$ cat src/rtl/mem_port_arbiter_pkg.sv
// Shared types and constants for the fetch/data memory port arbiter.
package mem_port_arbiter_pkg;

    localparam int unsigned STARVE_W = 4;
    localparam int unsigned LAT_W    = 3;

    typedef enum logic [1:0] {
        ST_IDLE  = 2'd0,
        ST_ISSUE = 2'd1,
        ST_WAIT  = 2'd2,
        ST_RESP  = 2'd3
    } state_t;

    localparam logic       OWN_I      = 1'b0;
    localparam logic       OWN_D      = 1'b1;
    localparam logic [1:0] ALIGN_MASK = 2'b00;

    function automatic logic is_misaligned(input logic [1:0] lsb);
        return lsb != ALIGN_MASK;
    endfunction

endpackage

$ cat src/rtl/arb_priority_pick.sv
// Winner selection between fetch and data requests; data wins unless fetch is starved.
module arb_priority_pick
    import mem_port_arbiter_pkg::*;
#(
    parameter int unsigned STARVE_LIMIT = 4
) (
    input  logic                i_ireq,
    input  logic                i_dreq,
    input  logic [STARVE_W-1:0] i_starve_cnt,
    output logic                o_any_c,
    output logic                o_owner_c
);

    logic w_starved;

    assign w_starved = i_ireq && (i_starve_cnt == STARVE_W'(STARVE_LIMIT));
    assign o_any_c   = i_ireq | i_dreq;
    assign o_owner_c = (i_dreq && !w_starved) ? OWN_D : OWN_I;

endmodule

$ cat src/rtl/mem_port_arbiter.sv
// Serialises instruction-fetch and load/store accesses onto one fixed-latency memory port.
module mem_port_arbiter
    import mem_port_arbiter_pkg::*;
#(
    parameter int unsigned ADDR_W       = 32,
    parameter int unsigned DATA_W       = 32,
    parameter int unsigned READ_LAT     = 1,
    parameter int unsigned STARVE_LIMIT = 4
) (
    input  logic              clk,
    input  logic              nreset,
    input  logic              clk_en,
    input  logic              i_req,
    input  logic [ADDR_W-1:0] i_addr,
    output logic              i_gnt,
    output logic              i_valid,
    output logic [DATA_W-1:0] i_rdata,
    output logic              i_err,
    input  logic              d_req,
    input  logic              d_we,
    input  logic [ADDR_W-1:0] d_addr,
    input  logic [DATA_W-1:0] d_wdata,
    output logic              d_gnt,
    output logic              d_valid,
    output logic [DATA_W-1:0] d_rdata,
    output logic              d_err,
    output logic              m_en,
    output logic              m_we,
    output logic [ADDR_W-1:0] m_addr,
    output logic [DATA_W-1:0] m_wdata,
    input  logic [DATA_W-1:0] m_rdata,
    output logic              busy
);

    state_t              r_state;
    logic                r_owner;
    logic                r_we;
    logic                r_err;
    logic [ADDR_W-1:0]   r_addr;
    logic [DATA_W-1:0]   r_wdata;
    logic [DATA_W-1:0]   r_i_rdata;
    logic [DATA_W-1:0]   r_d_rdata;
    logic [LAT_W-1:0]    r_lat_cnt;
    logic [STARVE_W-1:0] r_starve_cnt;
    logic                w_any;
    logic                w_owner;
    logic                w_last;

    arb_priority_pick #(
        .STARVE_LIMIT (STARVE_LIMIT)
    ) u_pick (
        .i_ireq       (i_req),
        .i_dreq       (d_req),
        .i_starve_cnt (r_starve_cnt),
        .o_any_c      (w_any),
        .o_owner_c    (w_owner)
    );

    // Last enabled cycle before RESP: memory read data is sampled on its closing edge.
    assign w_last = ((r_state == ST_ISSUE) && (READ_LAT == 1)) ||
                    ((r_state == ST_WAIT) && (r_lat_cnt == LAT_W'(1)));

    always_ff @(posedge clk or negedge nreset) begin
        if (!nreset) begin
            r_state      <= ST_IDLE;
            r_owner      <= OWN_I;
            r_we         <= 1'b0;
            r_err        <= 1'b0;
            r_addr       <= '0;
            r_wdata      <= '0;
            r_i_rdata    <= '0;
            r_d_rdata    <= '0;
            r_lat_cnt    <= '0;
            r_starve_cnt <= '0;
        end else if (clk_en) begin
            case (r_state)
                ST_IDLE: begin
                    if (!i_req) begin
                        r_starve_cnt <= '0;
                    end
                    if (w_any) begin
                        r_owner <= w_owner;
                        r_state <= ST_ISSUE;
                        if (w_owner == OWN_D) begin
                            r_addr  <= d_addr;
                            r_we    <= d_we;
                            r_wdata <= d_wdata;
                            r_err   <= is_misaligned(d_addr[1:0]);
                            if (i_req && (r_starve_cnt != STARVE_W'(STARVE_LIMIT))) begin
                                r_starve_cnt <= r_starve_cnt + STARVE_W'(1);
                            end
                        end else begin
                            r_addr       <= i_addr;
                            r_we         <= 1'b0;
                            r_wdata      <= '0;
                            r_err        <= is_misaligned(i_addr[1:0]);
                            r_starve_cnt <= '0;
                        end
                    end
                end
                ST_ISSUE: begin
                    if (READ_LAT > 1) begin
                        r_state   <= ST_WAIT;
                        r_lat_cnt <= LAT_W'(READ_LAT - 1);
                    end else begin
                        r_state <= ST_RESP;
                    end
                end
                ST_WAIT: begin
                    if (r_lat_cnt == LAT_W'(1)) begin
                        r_state <= ST_RESP;
                    end else begin
                        r_lat_cnt <= r_lat_cnt - LAT_W'(1);
                    end
                end
                ST_RESP: begin
                    r_state <= ST_IDLE;
                end
                default: begin
                    r_state <= ST_IDLE;
                end
            endcase

            // Errored accesses return zero; stores leave the owner's read data untouched.
            if (w_last && (r_err || !r_we)) begin
                if (r_owner == OWN_D) begin
                    r_d_rdata <= r_err ? '0 : m_rdata;
                end else begin
                    r_i_rdata <= r_err ? '0 : m_rdata;
                end
            end
        end
    end

    assign busy    = (r_state != ST_IDLE);
    assign m_en    = clk_en && (r_state == ST_ISSUE) && !r_err;
    assign m_we    = r_we;
    assign m_addr  = r_addr;
    assign m_wdata = r_wdata;

    assign i_gnt   = clk_en && (r_state == ST_ISSUE) && (r_owner == OWN_I);
    assign d_gnt   = clk_en && (r_state == ST_ISSUE) && (r_owner == OWN_D);
    assign i_valid = clk_en && (r_state == ST_RESP) && (r_owner == OWN_I);
    assign d_valid = clk_en && (r_state == ST_RESP) && (r_owner == OWN_D);
    assign i_err   = (r_state == ST_RESP) && (r_owner == OWN_I) && r_err;
    assign d_err   = (r_state == ST_RESP) && (r_owner == OWN_D) && r_err;
    assign i_rdata = r_i_rdata;
    assign d_rdata = r_d_rdata;

endmodule

$ cat config.mk
export PLATFORM = asap7
export DESIGN_NAME = mem_port_arbiter
export DESIGN_NICKNAME = d
export VERILOG_FILES = /design/src/rtl/mem_port_arbiter_pkg.sv /design/src/rtl/arb_priority_pick.sv /design/src/rtl/mem_port_arbiter.sv
export SDC_FILE = /design/constraint.sdc
export NUM_CORES = 1
export LEC_CHECK = 0
export ABC_AREA = 1
export BUFFER_PORTS_ARGS = -buffer_cell BUFx4_ASAP7_75t_R
export CELL_PAD_IN_SITES_DETAIL_PLACEMENT = 1
export CELL_PAD_IN_SITES_GLOBAL_PLACEMENT = 1
export CORE_UTILIZATION = 41
export CORNER = TC
export DETAILED_ROUTE_END_ITERATION = 7
export PLACE_DENSITY = 0.78
export SETUP_SLACK_MARGIN = 50.0
export SLEW_MARGIN = 15
export SYNTH_ARGS = -nofsm -noshare
export SYNTH_HDL_FRONTEND = slang
export SYNTH_SLANG_ARGS = --single-unit
export TNS_END_PERCENT = 100
$ cat constraint.sdc
# times in ps, capacitances in fF
create_clock -name clk -period 320 [get_ports clk]
set_input_delay 96 -clock clk [delete_from_list [all_inputs] [get_ports clk]]
set_output_delay 96 -clock clk [all_outputs]
set_load 1 [all_outputs]
## After elaboration in Yosys (flattened, before gate mapping)

Cells that the tools add are included.

| cells by class | value |
|---|---|
| order comparisons | 0 |
| shift-type cells | 0 |
| bitwise operators | 3 |
| add/sub/neg operators | 2 |
| multiplexer cells | 13 |
| multipliers | 0 |
| eq/ne operators | 8 |
| reduce and logical (&&, ||, !) cells | 31 |
| div/mod/pow operators | 0 |

Operators by type and width:

| operator | count |
|---|---|
| $mux W32 | 3 |
| $logic_and A1 B1 Y1 | 16 |
| $mux W4 | 4 |
| $reduce_and A3 Y1 | 5 |
| $pmux W2 S4 | 1 |
| $reduce_bool A2 Y1 | 3 |
| $add A4 B1 Y4 const B | 1 |
| $eq A2 B2 Y1 const B | 2 |
| $eq A4 B3 Y1 const B | 1 |
| $mux W2 | 2 |
| $ne A2 B1 Y1 const B | 2 |
| $ne A4 B3 Y1 const B | 1 |
| $eq A3 B1 Y1 const B | 1 |
| $logic_not A1 Y1 | 3 |
| $mux W1 | 3 |
| $sub A3 B1 Y3 const B | 1 |
| $eq A2 B1 Y1 const B | 1 |
| $logic_not A2 Y1 | 1 |
| $logic_or A1 B1 Y1 | 2 |
| $not A1 Y1 | 2 |
| $reduce_and A2 Y1 | 1 |
| $or A1 B1 Y1 | 1 |

| storage, ports and cells | value |
|---|---|
| bits in read-only memories | 0 |
| latch bits | 0 |
| flip-flop bits (word level) | 140 |
| input port bits | 134 |
| bits in writable memories | 0 |
| word-level logic and storage cells | 67 |
| memories | 0 |

## Depth between registers and ports, before layout

Gate-level depths: netlist (run 1).

| logic depth | value |
|---|---|
| depth in word-level cells | 7 |
| depth in mapped cells | 9 |

## Hierarchy

Synthesis (run 1) repeated with hierarchy kept, for this count alone.

| unflattened totals | value |
|---|---|
| cell total of the unflattened synthesis | 826 |
| area total of the unflattened synthesis | 110.269 um^2 |

Modules (own cells, without submodules):

| module | area an instance (um^2) | times used | seq. area each (um^2) | cells each |
|---|---|---|---|---|
| mem_port_arbiter | 109.656 | 1 | 53.071 | 819 |
| arb_priority_pick | 0.612 | 1 | 0.000 | 7 |

## Least setup slack after synthesis (run 1)

Ideal clock, no wire load.

| timing path | value |
|---|---|
| path kind | input-to-reg |
| start | in clk_en |
| end | reg r_wdata[22], in the netlist m_wdata[22] |
| stages | 8 |
| required time | 295.3 ps |
| setup time | 24.7 ps |
| arrival time | 263.0 ps |
| path buffers | 3 |
| setup slack | 32.3 ps |
| path through | BUFx3 -> INVx2 -> NOR2x2 -> NAND2x2 -> BUFx3 -> BUFx6f -> NAND2x1 -> OAI21x1 |

| between the ends | value |
|---|---|
| cells in the longest elaborated chain, start to end | 1 |

RTL lines:

| element | line | text |
|---|---|---|
| start: declaration | mem_port_arbiter.sv:12 | `input logic clk_en,` |
| $reduce_and A3 Y1 (no line) | n/a |  |
| end signal: assignment | mem_port_arbiter.sv:87 | `r_wdata <= d_wdata;` |
| end: declaration | mem_port_arbiter.sv:40 | `logic [DATA_W-1:0] r_wdata;` |

No other way between the ends.
A chain may end at the register's enable or synchronous reset.

## Worst setup path after layout (run 1)

| timing path | value |
|---|---|
| start | reg r_state[1] |
| end | out i_valid |

| between the ends | value |
|---|---|
| cells in the longest elaborated chain, start to end | 3 |

RTL lines:

| element | line | text |
|---|---|---|
| start: declaration | mem_port_arbiter.sv:35 | `state_t r_state;` |
| start signal: assignment | mem_port_arbiter.sv:65 | `r_state <= ST_IDLE;` |
| start signal: assignment | mem_port_arbiter.sv:83 | `r_state <= ST_ISSUE;` |
| start signal: assignment | mem_port_arbiter.sv:103 | `r_state <= ST_WAIT;` |
| $eq A2 B2 Y1 | mem_port_arbiter.sv:143 | `assign i_valid = clk_en && (r_state == ST_RESP) && (r_owner == OWN_I);` |
| $logic_and A1 B1 Y1 (2 in a row) | mem_port_arbiter.sv:143 |  |
| end: declaration | mem_port_arbiter.sv:16 | `output logic i_valid,` |

No other way between the ends.

==> reports/metrics.cfg, run 1 <==
[outcome]
status=complete, but fails checks
violations=negative setup slack

[timing]
tns_ps=-207.1
slew_headroom_pct=51.77
clock_skew_ps=6.431
min_period_ps=351.1
rsz0062_at_grt=yes
setup_viol=8
fin_crit_sh_pct=109.7
hold_viol_final=0
tightestPinTransition_ps=154.3
max_freq_mhz=2848
worst_slack_ps=-31.12
slew_violations=0

[grt]
grt_pass1_vias=9540
grt_start_max_net_pins=40
grt_pass1_wl_um=5151
overflow=0
grtUsageTotal_pct=11.87

[worst_setup_path]
max_stage_delay_ps=74
cp_slowest_cell=DFFASRHQNx1
worstSetupStartpointType=flip-flop
r2r-end=m_wdata[2]$_DFFE_PN0P_
path_class=reg2out
crit_arrival_ps=255
cp_data_required_time_ps=224
rr_worst_depth=11
r2r_slack_ps=9
critical_path.max_fanout=5
reg2reg_from=r_state[0]$_DFFE_PN0P_
worstPathCellList=BUFx3 -> NOR2x2 -> AND3x1 -> BUFx4f
worst_setup_path_end_kind=primary output

[clock_network]
cts_hold_buf=0
cts_made_buffers=17
cts_tree=done
cts_sinks=140
clk-insertion-delay-late_ps=86
cts_buffer_depth=2
clockRootBuffer=BUFx4
clkTransAtPathRegs_ps=17
ctsHtreeMaxLevel=4

[placement]
place_congestion=0.5468
io_buffers=270
placed_cells=1364
dpl.hpwl_um=2149

[detailed_routing]
wl_m3_um=2042
highest_layer=M5
ant_nets=0
vias=9945
routedWlPerCell_um=2.394
drt_iter0_markers=118
first_pass_iters=4
wl_m4_um=465
viasPerCell=6.196
route.detailed.drc=0
wl_um=3843
wl_m2_um=1163

[finish]
diodes=0
final_nets=1604
final_cells=1605
fill_cells=2052
drive_gt1_share_pct=53.27
area_growth_pct=67.46
fin_util_pct=69.69

[die]
core_area_um2=273.9
dieArea_um2=348.7
die_w_um=18.67
boundaryPins=271
die_h_um=18.67
start_util_pct=41.62
rows=61

[pwr]
power_mw=4.202
power_density_nw_per_um2=22010
p_leak_nw=171.4
ir_drop_v=0.01459

[worst_hold_path]
hold_path_class=in2async

[synthesis]
synth_area_um2=114.0
synth_cells=854
synth_cell_types=22
yosysWarnings=1
seq_area_frac_synth_pct=46.55
synth.ff_latch_count=140
syn_avg_cell_area_um2=0.1335

[run]
drv_cap=0

==> where the power goes <==
group	switching, mW	internal, mW	total, mW	leakage (nW)
Sequential	0.146	0.884	1.03	24.8
Clock	0.225	0.307	0.532	7.56
Combinational	1.22	1.42	2.64	139
==> how the worst max path moves through the flow <==
stage | cells after the start | to | startpoint | slack [ps]
after global placement | 7 | m_addr[19]$_DFFE_PN0P_ | clk_en | 21
after CTS | 4 | i_valid | r_state[1]$_DFFE_PN0P_ | -31
after floorplan | 3 | i_gnt | r_owner$_DFFE_PN0P_ | 48
after global routing | 4 | d_err | r_state[1]$_DFFE_PN0P_ | -40
final | 4 | i_valid | r_state[1]$_DFFE_PN0P_ | -31
after detailed placement | 7 | m_addr[4]$_DFFE_PN0P_ | clk_en | 16
==> Yosys cell counts <==
master         n  area share [%]
AO21x1         5            0.38
NOR2x1       142              11
AND3x1         8            0.61
BUFx6f         9             1.2
XOR2x2         3            0.42
XNOR2x2        3            0.42
NAND2x2        3            0.38
BUFx2         19             1.2
AND2x2        66             5.1
OAI21x1       44             4.5
TIEHIx1        1           0.038
NAND2x1       79             6.1
AOI21x1      129              13
BUFx3         16             1.2
INVx2          3            0.15
NOR2x2         2            0.26
OR3x1          2            0.15
INVx1        175             6.7
NAND3x1        3            0.42
DFFASRHQNx1  140              47
OA21x2         1           0.090
OR2x2          1           0.077
==> critical path, delay by kind of cell (launching register included) <==
family	cells	cell delay, ps
buffers and inverters	2	50
DFF	1	74
and+or+nand+nor	2	44
==> cells by family after synthesis <==
logic type / synth area share (%)
buf+inv: 10.46
compound gates: 18.17
simple gates: 23.93
xor+xnor: 0.8441
other cells: 0.03837
flops: 46.55
==> what timing repair did <==
action,in CTS,in global routing
cloned,12,9
setup buffers,99,89
resized for setup,333,149
pin swaps,45,18
endpoints found under the setup margin,215,269
==> routing by layer <==
layer / up-vias / track usage, %
M1: 3632 / -
M5: 0 / 4.360
M6: 0 / 0
M4: 167 / 7.170
M2: 5522 / 22.28
M7: - / 0
M3: 624 / 24.63
==> sequential cells by signal, indices dropped and copies added (netlist names) <==
name,flops
m_addr,32
m_wdata,32
r_starve_cnt,4
i_rdata,32
r_state,2
r_owner,1
r_err,1
r_lat_cnt,3
m_we,1
d_rdata,32
==> cell usage in the layout, fill, tap and decap left out, types with 3 or more instances in the layout <==
master / Yosys / routed
AND2x2: 66 / 54
AND2x4: 0 / 12
AND3x1: 8 / 7
AO21x1: 5 / 5
AOI21x1: 129 / 129
BUFx10: 0 / 21
BUFx12f: 0 / 25
BUFx3: 16 / 180
BUFx4: 0 / 134
BUFx4f: 0 / 69
BUFx6f: 9 / 93
DFFASRHQNx1: 140 / 140
INVx1: 175 / 106
INVx2: 3 / 70
INVx3: 0 / 4
INVx4: 0 / 3
NAND2x1: 79 / 43
NAND2x2: 3 / 39
NOR2x1: 142 / 76
NOR2x2: 2 / 68
OAI21x1: 44 / 44
TIEHIx1: 1 / 140
XNOR2x2: 3 / 3
XOR2x2: 3 / 3
==> stage by stage <==
| stage | setup WS (ps) | area [µm²] | hold slack, ps |
|---|---|---|---|
| 2_1_floorplan | 48.37 | 120.4 | 60.06 |
| 3_3_place_gp | 21.40 | 150.0 | 63.14 |
| 3_5_place_dp | 16.46 | 150.0 | 63.83 |
| 4_1_cts | -31.18 | 175.9 | 17.81 |
| 5_1_grt | -40.44 | 190.9 | 11.86 |
| 6_report | -31.12 | 190.9 | 14.77 |
==> cell type report <==
type / instances / area (µm²) / share of cell area [%]
timing repair buffer: 502 / 58.01 / 30.39
multi-input combinational: 491 / 55.99 / 29.33
sequential: 140 / 53.07 / 27.80
inverter: 178 / 8.879 / 4.651
tie: 140 / 6.124 / 3.208
clock buffer: 25 / 4.680 / 2.451
tap: 122 / 3.558 / 1.863
clock inverter: 7 / 0.5978 / 0.3131
No activity file was read; power rests on OpenSTA's default activity.
==> inputs of run 2 (changes only) <==
--- a/config.mk
+++ b/config.mk
@@ -13,7 +13,7 @@
 export CORNER = TC
 export DETAILED_ROUTE_END_ITERATION = 7
 export PLACE_DENSITY = 0.78
-export SETUP_SLACK_MARGIN = 50.0
+export SETUP_SLACK_MARGIN = 2.0
 export SLEW_MARGIN = 15
 export SYNTH_ARGS = -nofsm -noshare
 export SYNTH_HDL_FRONTEND = slang
==> run 2 against run 1 <==
The flow still finishes with violations (negative setup slack). Routed wire length shrank 27%. Non-clock buffer count decreased by 185. Critical path depth unchanged. Worst setup slack improved by 9.2 ps. Sequential power down 4%. Critical path type unchanged. Largest cell class is now sequential cells.
==> reports/metrics.cfg, run 2 (synthesis results as in run 1) <==
[detailed_routing]
drt_iter0_markers=124  ; was 118
ant_nets=0  ; unchanged
wl_um=2815  ; was 3843 µm
first_pass_iters=4  ; unchanged
routedWlPerCell_um=1.982  ; was 2.394 µm
viasPerCell=5.977  ; was 6.196
route.detailed.drc=0  ; unchanged
vias=8488  ; was 9945

[die]
boundaryPins=271  ; unchanged
rows=61  ; unchanged
start_util_pct=41.62  ; unchanged
core_area_um2=273.9  ; unchanged
die_w_um=18.67  ; unchanged
die_h_um=18.67  ; unchanged
dieArea_um2=348.7  ; unchanged

[worst_setup_path]
cp_data_required_time_ps=224  ; about the same
worstSetupStartpointType=flip-flop  ; unchanged
crit_arrival_ps=246  ; was 255 ps
critical_path.max_fanout=5  ; unchanged
worst_setup_path_end_kind=primary output  ; unchanged
path_class=reg2out  ; unchanged

[timing]
rsz0062_at_grt=yes  ; unchanged
fin_crit_sh_pct=106.8  ; was 109.7%
slew_violations=0  ; unchanged
worst_slack_ps=-21.89  ; was -31.12 ps
fin_hold_ws_ps=16.43  ; was 14.77 ps
clock_skew_ps=6.651  ; was 6.431 ps
tns_ps=-151.0  ; was -207.1 ps
min_period_ps=341.9  ; was 351.1 ps
hold_viol_final=0  ; unchanged
setup_viol=8  ; unchanged
max_freq_mhz=2925  ; was 2848 MHz
tightestPinTransition_ps=140.9  ; was 154.3 ps
slew_headroom_pct=55.98  ; was 51.77%

[outcome]
status=complete, but fails checks  ; unchanged
violations=negative setup slack  ; unchanged

[pwr]
p_leak_nw=116.4  ; was 171.4 nW
ir_drop_v=0.009316  ; was 0.01459 V
power_density_nw_per_um2=20440  ; was 22010 nW/µm²

[run]
drv_cap=0  ; unchanged

[clock_network]
cts_sinks=140  ; unchanged
clkTransAtPathRegs_ps=17  ; about the same
ctsHtreeMaxLevel=4  ; unchanged
clockRootBuffer=BUFx4  ; unchanged
cts_made_buffers=17  ; unchanged
cts_tree=done  ; unchanged
cts_buffer_depth=2  ; unchanged
clk-insertion-delay-late_ps=84  ; was 86 ps

[grt]
grt_pass1_vias=8650  ; was 9540
overflow=0  ; unchanged
grt_start_max_net_pins=39  ; was 40
grt_pass1_wl_um=4464  ; was 5151 µm
grtUsageTotal_pct=10.14  ; was 11.87%

[finish]
fill_cells=2063  ; was 2052
final_cells=1420  ; was 1605
final_nets=1419  ; was 1604
drive_gt1_share_pct=33.74  ; was 53.27%
area_growth_pct=38.78  ; was 67.46%
fin_util_pct=57.75  ; was 69.69%
final_common_cell=BUFx4  ; was BUFx3
diodes=0  ; unchanged
final_cell_mix=BUFx4 (263), INVx1 (173), NOR2x1 (141), DFFASRHQNx1 (140), TIEHIx1 (140)  ; was BUFx3 (180), DFFASRHQNx1 (140), TIEHIx1 (140), BUFx4 (134), AOI21x1 (129)

[placement]
place_congestion=0.5596  ; was 0.5468
place_ws_ps=12.35  ; was 16.46 ps
dpl.hpwl_um=2213  ; was 2149 µm
io_buffers=270  ; unchanged
placed_cells=1373  ; was 1364

[worst_hold_path]
hold_path_class=in2async  ; unchanged

[run 2: cell count changes in the layout (fill, tap and decap cells not counted), sizes merged]
cell / previous run / this run
CKINVDC: 0 / 1
BUF: 527 / 338
INV: 185 / 188
[run 2: final timing paths]
| check | from | to | slack (ps) | cells after the start |
|---|---|---|---|---|
| setup / recovery | r_state[0]$_DFFE_PN0P_ | i_err | -22 | 4 |
| hold / removal | nreset | m_addr[18]$_DFFE_PN0P_ | 16 | 1 |
| setup reg to reg | r_state[0]$_DFFE_PN0P_ | m_addr[11]$_DFFE_PN0P_ | 8 | 9 |
| hold reg to reg | r_starve_cnt[3]$_DFFE_PN0P_ | r_starve_cnt[3]$_DFFE_PN0P_ | 62 | 1 |
| max in group asynchronous | nreset | m_addr[22]$_DFFE_PN0P_ | 182 | 2 |
| min in group clk | d_wdata[8] | m_wdata[8]$_DFFE_PN0P_ | 34 | 3 |
[run 2: per-layer routing]
| layer | routed length [µm] | track usage [%] |
|---|---|---|
| M7 | 0 | 0 |
| M6 | 0 | 0 |
| M5 | 163 | 3.783 |
| M4 | 381 | 6.671 |
| M3 | 1300 | 19.34 |
| M2 | 969 | 20.56 |
[run 2: critical path, stage by stage (launching register included)]
cell and delay (ps):
DFFASRHQNx1 69, BUFx6f 26, NOR2x2 15, AND3x1 30
BUFx4f 20
[run 2: report_power, final]
part           internal, mW  total (mW)  switching, mW  leakage [nW]
logic                 0.858        1.76          0.900          84.6
clock network         0.268       0.493          0.225          7.00
registers             0.884       0.984          0.100          24.8
total                  2.01        3.23           1.23           116
[run 2: what timing repair did]
action                                  in CTS  in global routing
endpoints found under the setup margin       8                  8
hold buffers                                 0                  0
cloned                                       0                  0
setup buffers                               11                  4
resized for setup                           19                  1
pin swaps                                    6                  3
[run 2: per-stage QoR]
| step | power [mW] | area [µm²] |
|---|---|---|
| finish | 3.234 | 158.2 |
| global route | 3.372 | 158.2 |
| CTS | 3.255 | 157.8 |
| detailed placement | 2.711 | 151.0 |
| global placement | 2.695 | 151.0 |
| floorplan | 2.097 | 120.1 |
[run 2: area by class of cell]
class	instances	area (µm²)	area share, %
tie	140	6.124	3.871
sequential	140	53.07	33.55
clock buffer	21	3.922	2.479
multi-input combinational	491	49.43	31.24
timing repair buffer	317	33.01	20.86
tap	122	3.558	2.249
inverter	178	7.873	4.976
clock inverter	11	1.225	0.7741
==> inputs of run 3 (changes only) <==
--- a/config.mk
+++ b/config.mk
@@ -12,10 +12,12 @@
 export CORE_UTILIZATION = 41
 export CORNER = TC
 export DETAILED_ROUTE_END_ITERATION = 7
-export PLACE_DENSITY = 0.78
+export PLACE_DENSITY = 0.79
 export SETUP_SLACK_MARGIN = 2.0
 export SLEW_MARGIN = 15
 export SYNTH_ARGS = -nofsm -noshare
 export SYNTH_HDL_FRONTEND = slang
+export SYNTH_HIERARCHICAL = 1
+export SYNTH_MINIMUM_KEEP_SIZE = 0
 export SYNTH_SLANG_ARGS = --single-unit
 export TNS_END_PERCENT = 100
==> run 3 against run 2 <==
The flow still finishes with violations (negative setup slack). Critical path depth unchanged. First-iteration DRC count down 25%. Register-to-register slack better by 10 ps. Via count is 1.3% lower. Global-route usage up 0.40 points. Critical path type unchanged. Critical endpoint is now i_valid.
==> reports/metrics.cfg, run 3 <==
[die]
boundaryPins=271  ; unchanged
die_w_um=18.40  ; was 18.67 µm
die_h_um=18.40  ; was 18.67 µm
start_util_pct=41.60  ; was 41.62%
dieArea_um2=338.5  ; was 348.7 µm²
core_area_um2=265.1  ; was 273.9 µm²
rows=60  ; was 61

[pwr]
power_density_nw_per_um2=20600  ; was 20440 nW/µm²
swShare_pct=36.40  ; was 37.88%
switchingPower_mw=1.150  ; was 1.225 mW
combPwrFrac_pct=54.0  ; was 54.3%
sequentialPowerShare_pct=30.1  ; was 30.4%
ir_drop_v=0.008433  ; was 0.009316 V
clkPwrFrac_pct=15.9  ; was 15.2%
p_leak_nw=115.6  ; was 116.4 nW
p_int_mw=2.009  ; about the same

[worst_setup_path]
worst_setup_path_end_kind=primary output  ; unchanged
crit_end=i_valid  ; was i_err
r2r_slack_ps=18  ; was 8 ps
reg2reg_from=r_state[0]$_DFFE_PN0P_  ; unchanged
crit_start=r_state[0]$_DFFE_PN0P_  ; unchanged
rr_worst_depth=7  ; was 9
path_class=reg2out  ; unchanged
r2r-end=m_wdata[13]$_DFFE_PN0P_  ; was m_addr[11]$_DFFE_PN0P_
critical_path.max_fanout=4  ; was 5
crit_arrival_ps=249  ; was 246 ps
cp_data_required_time_ps=224  ; about the same
worstSetupStartpointType=flip-flop  ; unchanged

[synthesis]
synth_area_leaders=DFFASRHQNx1 (48%), NOR2x1 (11%), AND2x2 (10%), AO21x1 (8.1%), AOI21x1 (7.3%)  ; was DFFASRHQNx1 (47%), AOI21x1 (13%), NOR2x1 (11%), INVx1 (6.7%), NAND2x1 (6.1%)
synth.ff_latch_count=140  ; unchanged
synth_top_area_cell=DFFASRHQNx1  ; unchanged
synth_commonest_cells=INVx1 (145), DFFASRHQNx1 (140), NOR2x1 (139)  ; was INVx1 (175), NOR2x1 (142), DFFASRHQNx1 (140)
synth_cell_types=21  ; was 22
synth_area_um2=110.3  ; was 114.0 µm²
syn_avg_cell_area_um2=0.1335  ; about the same
synth_top_area_share_pct=48.13  ; was 46.55%
synth-main-ff-cell=DFFASRHQNx1  ; unchanged
synth_cells=826  ; was 854
synth.most_common_cell=INVx1  ; unchanged
async_flop_share_pct=100.0  ; unchanged
yosysWarnings=33  ; was 1
seq_area_frac_synth_pct=48.13  ; was 46.55%

[detailed_routing]
wl_um=2871  ; was 2815 µm
viasPerCell=6.059  ; was 5.977
first_pass_iters=3  ; was 4
vias=8379  ; was 8488
route.detailed.drc=0  ; unchanged
routedWlPerCell_um=2.076  ; was 1.982 µm
wl_m4_um=354  ; was 381 µm
highest_layer=M6
wl_m3_um=1322  ; was 1300 µm
drt_iter0_markers=93  ; was 124
ant_nets=0  ; unchanged
wl_m2_um=993  ; was 969 µm

[finish]
final_common_cell=BUFx4  ; unchanged
area_growth_pct=39.08  ; was 38.78%
fin_util_pct=57.86  ; was 57.75%
fill_cells=1961  ; was 2063
drive_gt1_share_pct=38.72  ; was 33.74%
diodes=0  ; unchanged
seqCellArea_um2=53.07  ; unchanged
multi_input_comb_area_um2=46.28  ; was 49.43 µm²
final_cell_mix=BUFx4 (263), INVx1 (143), DFFASRHQNx1 (140), TIEHIx1 (140), NOR2x1 (138)  ; was BUFx4 (263), INVx1 (173), NOR2x1 (141), DFFASRHQNx1 (140), TIEHIx1 (140)
final_nets=1384  ; was 1419
stdcell_area_um2=153.4  ; was 158.2 µm²

[timing]
rsz0062_at_grt=yes  ; unchanged
min_period_ps=344.5  ; was 341.9 ps
hold_viol_final=0  ; unchanged
clock_skew_ps=6.390  ; was 6.651 ps
setup_viol=8  ; unchanged
max_freq_mhz=2902  ; was 2925 MHz
slew_headroom_pct=39.75  ; was 55.98%
fin_crit_sh_pct=107.7  ; was 106.8%
tightestPinTransition_ps=192.8  ; was 140.9 ps
slew_violations=0  ; unchanged
worst_slack_ps=-24.55  ; was -21.89 ps

[clock_network]
cts_tree=done  ; unchanged
cts_made_buffers=17  ; unchanged
cts_sinks=140  ; unchanged
clkTransAtPathRegs_ps=18  ; was 17 ps
clockRootBuffer=BUFx4  ; unchanged
ctsHtreeMaxLevel=4  ; unchanged
cts_buffer_depth=2  ; unchanged
clk-insertion-delay-late_ps=85  ; was 84 ps

[grt]
grt_start_max_net_pins=87  ; was 39
grt_pass1_vias=8465  ; was 8650
grtUsageTotal_pct=10.54  ; was 10.14%
overflow=0  ; unchanged
grt_pass1_wl_um=4528  ; was 4464 µm

[worst_hold_path]
hold_path_class=in2async  ; unchanged

[outcome]
violations=negative setup slack  ; unchanged
status=complete, but fails checks  ; unchanged

[placement]
io_buffers=270  ; unchanged
place_ws_ps=6.883  ; was 12.35 ps
place_congestion=0.5542  ; was 0.5596
post_dp_cell_area_um2=146.0  ; was 151.0 µm²
dpl.hpwl_um=2200  ; was 2213 µm

[run]
drv_cap=0  ; unchanged

==> run 3: cell count changes after synthesis, sizes merged, moves of 4 or more <==
cell   previous run  this run
NOR2            144       140
NAND2            82        19
AO21              5       102
AND2             66       129
INV             178       150
AOI21           129        69
OAI21            44         9
==> run 3: worst min-delay path by stage <==
stage | depth (start not counted) | endpoint | slack, ps
after global placement | 1 | m_addr[1]$_DFFE_PN0P_ | 57
final | 2 | m_addr[15]$_DFFE_PN0P_ | 19
after CTS | 1 | m_addr[15]$_DFFE_PN0P_ | 4
after global routing | 2 | m_addr[15]$_DFFE_PN0P_ | 13
after floorplan | 1 | m_addr[1]$_DFFE_PN0P_ | 55
after detailed placement | 1 | m_addr[0]$_DFFE_PN0P_ | 58
==> run 3: kinds of logic after synthesis <==
family                 synth area share (%)
AO/OA/AOI/OAI                         16.66
XOR/XNOR                             0.8727
buffers and inverters                 10.02
flip-flops                            48.13
other                               0.03967
AND/OR/NAND/NOR                       24.28
==> run 3: cell type report <==
| cell class | count | share of cell area, % |
|---|---|---|
| Sequential cell | 140 | 34.60 |
| Clock buffer | 19 | 2.443 |
| Multi-Input combinational cell | 491 | 30.17 |
| Timing Repair Buffer | 310 | 20.91 |
| Tap cell | 120 | 2.282 |
| Tie cell | 140 | 3.993 |
| Clock inverter | 13 | 1.245 |
| Inverter | 150 | 4.354 |
==> run 3: power by group through the flow <==
stage / Sequential, mW / Combinational (mW) / Clock (mW)
finish: 0.951 / 1.71 / 0.502
global route: 0.963 / 1.80 / 0.524
detailed placement: 0.974 / 1.66 / 0
CTS: 0.953 / 1.73 / 0.506
global placement: 0.969 / 1.64 / 0
floorplan: 0.954 / 1.09 / 0
==> run 3: layer usage <==
metal  vias to the layer above  GRT usage [%]
M5                           2          4.729
M3                         497          20.04
M4                         159          6.170
M1                        3200              -
M2                        4521          21.30
M7                           -              0
M6                           0        0.07283
==> run 3: repair_timing <==
action	4_1_cts	5_1_grt
hold buffers	0	1
setup endpoints to repair	8	34
gates resized for setup	15	1
pin swaps	2	2
hold endpoints to repair	0	4
setup buffers	14	2
==> run 3: critical path, stage by stage (launching register included) <==
cell and delay, ps:
DFFASRHQNx1 71, BUFx3 30, NOR2x2 14, AND3x1 29, BUFx4f 19
==> run 3: per-stage QoR <==
stage | instances | TNS (ps) | hold slack [ps] | power, mW
after floorplan | 965 | 0 | 55.09 | 2.042
after global placement | 1335 | 0 | 57.18 | 2.613
after detailed placement | 1335 | 0 | 57.60 | 2.632
after CTS | 1381 | -178.3 | 3.753 | 3.187
after global routing | 1383 | -270.0 | 13.04 | 3.289
final | 1383 | -169.4 | 19.05 | 3.159
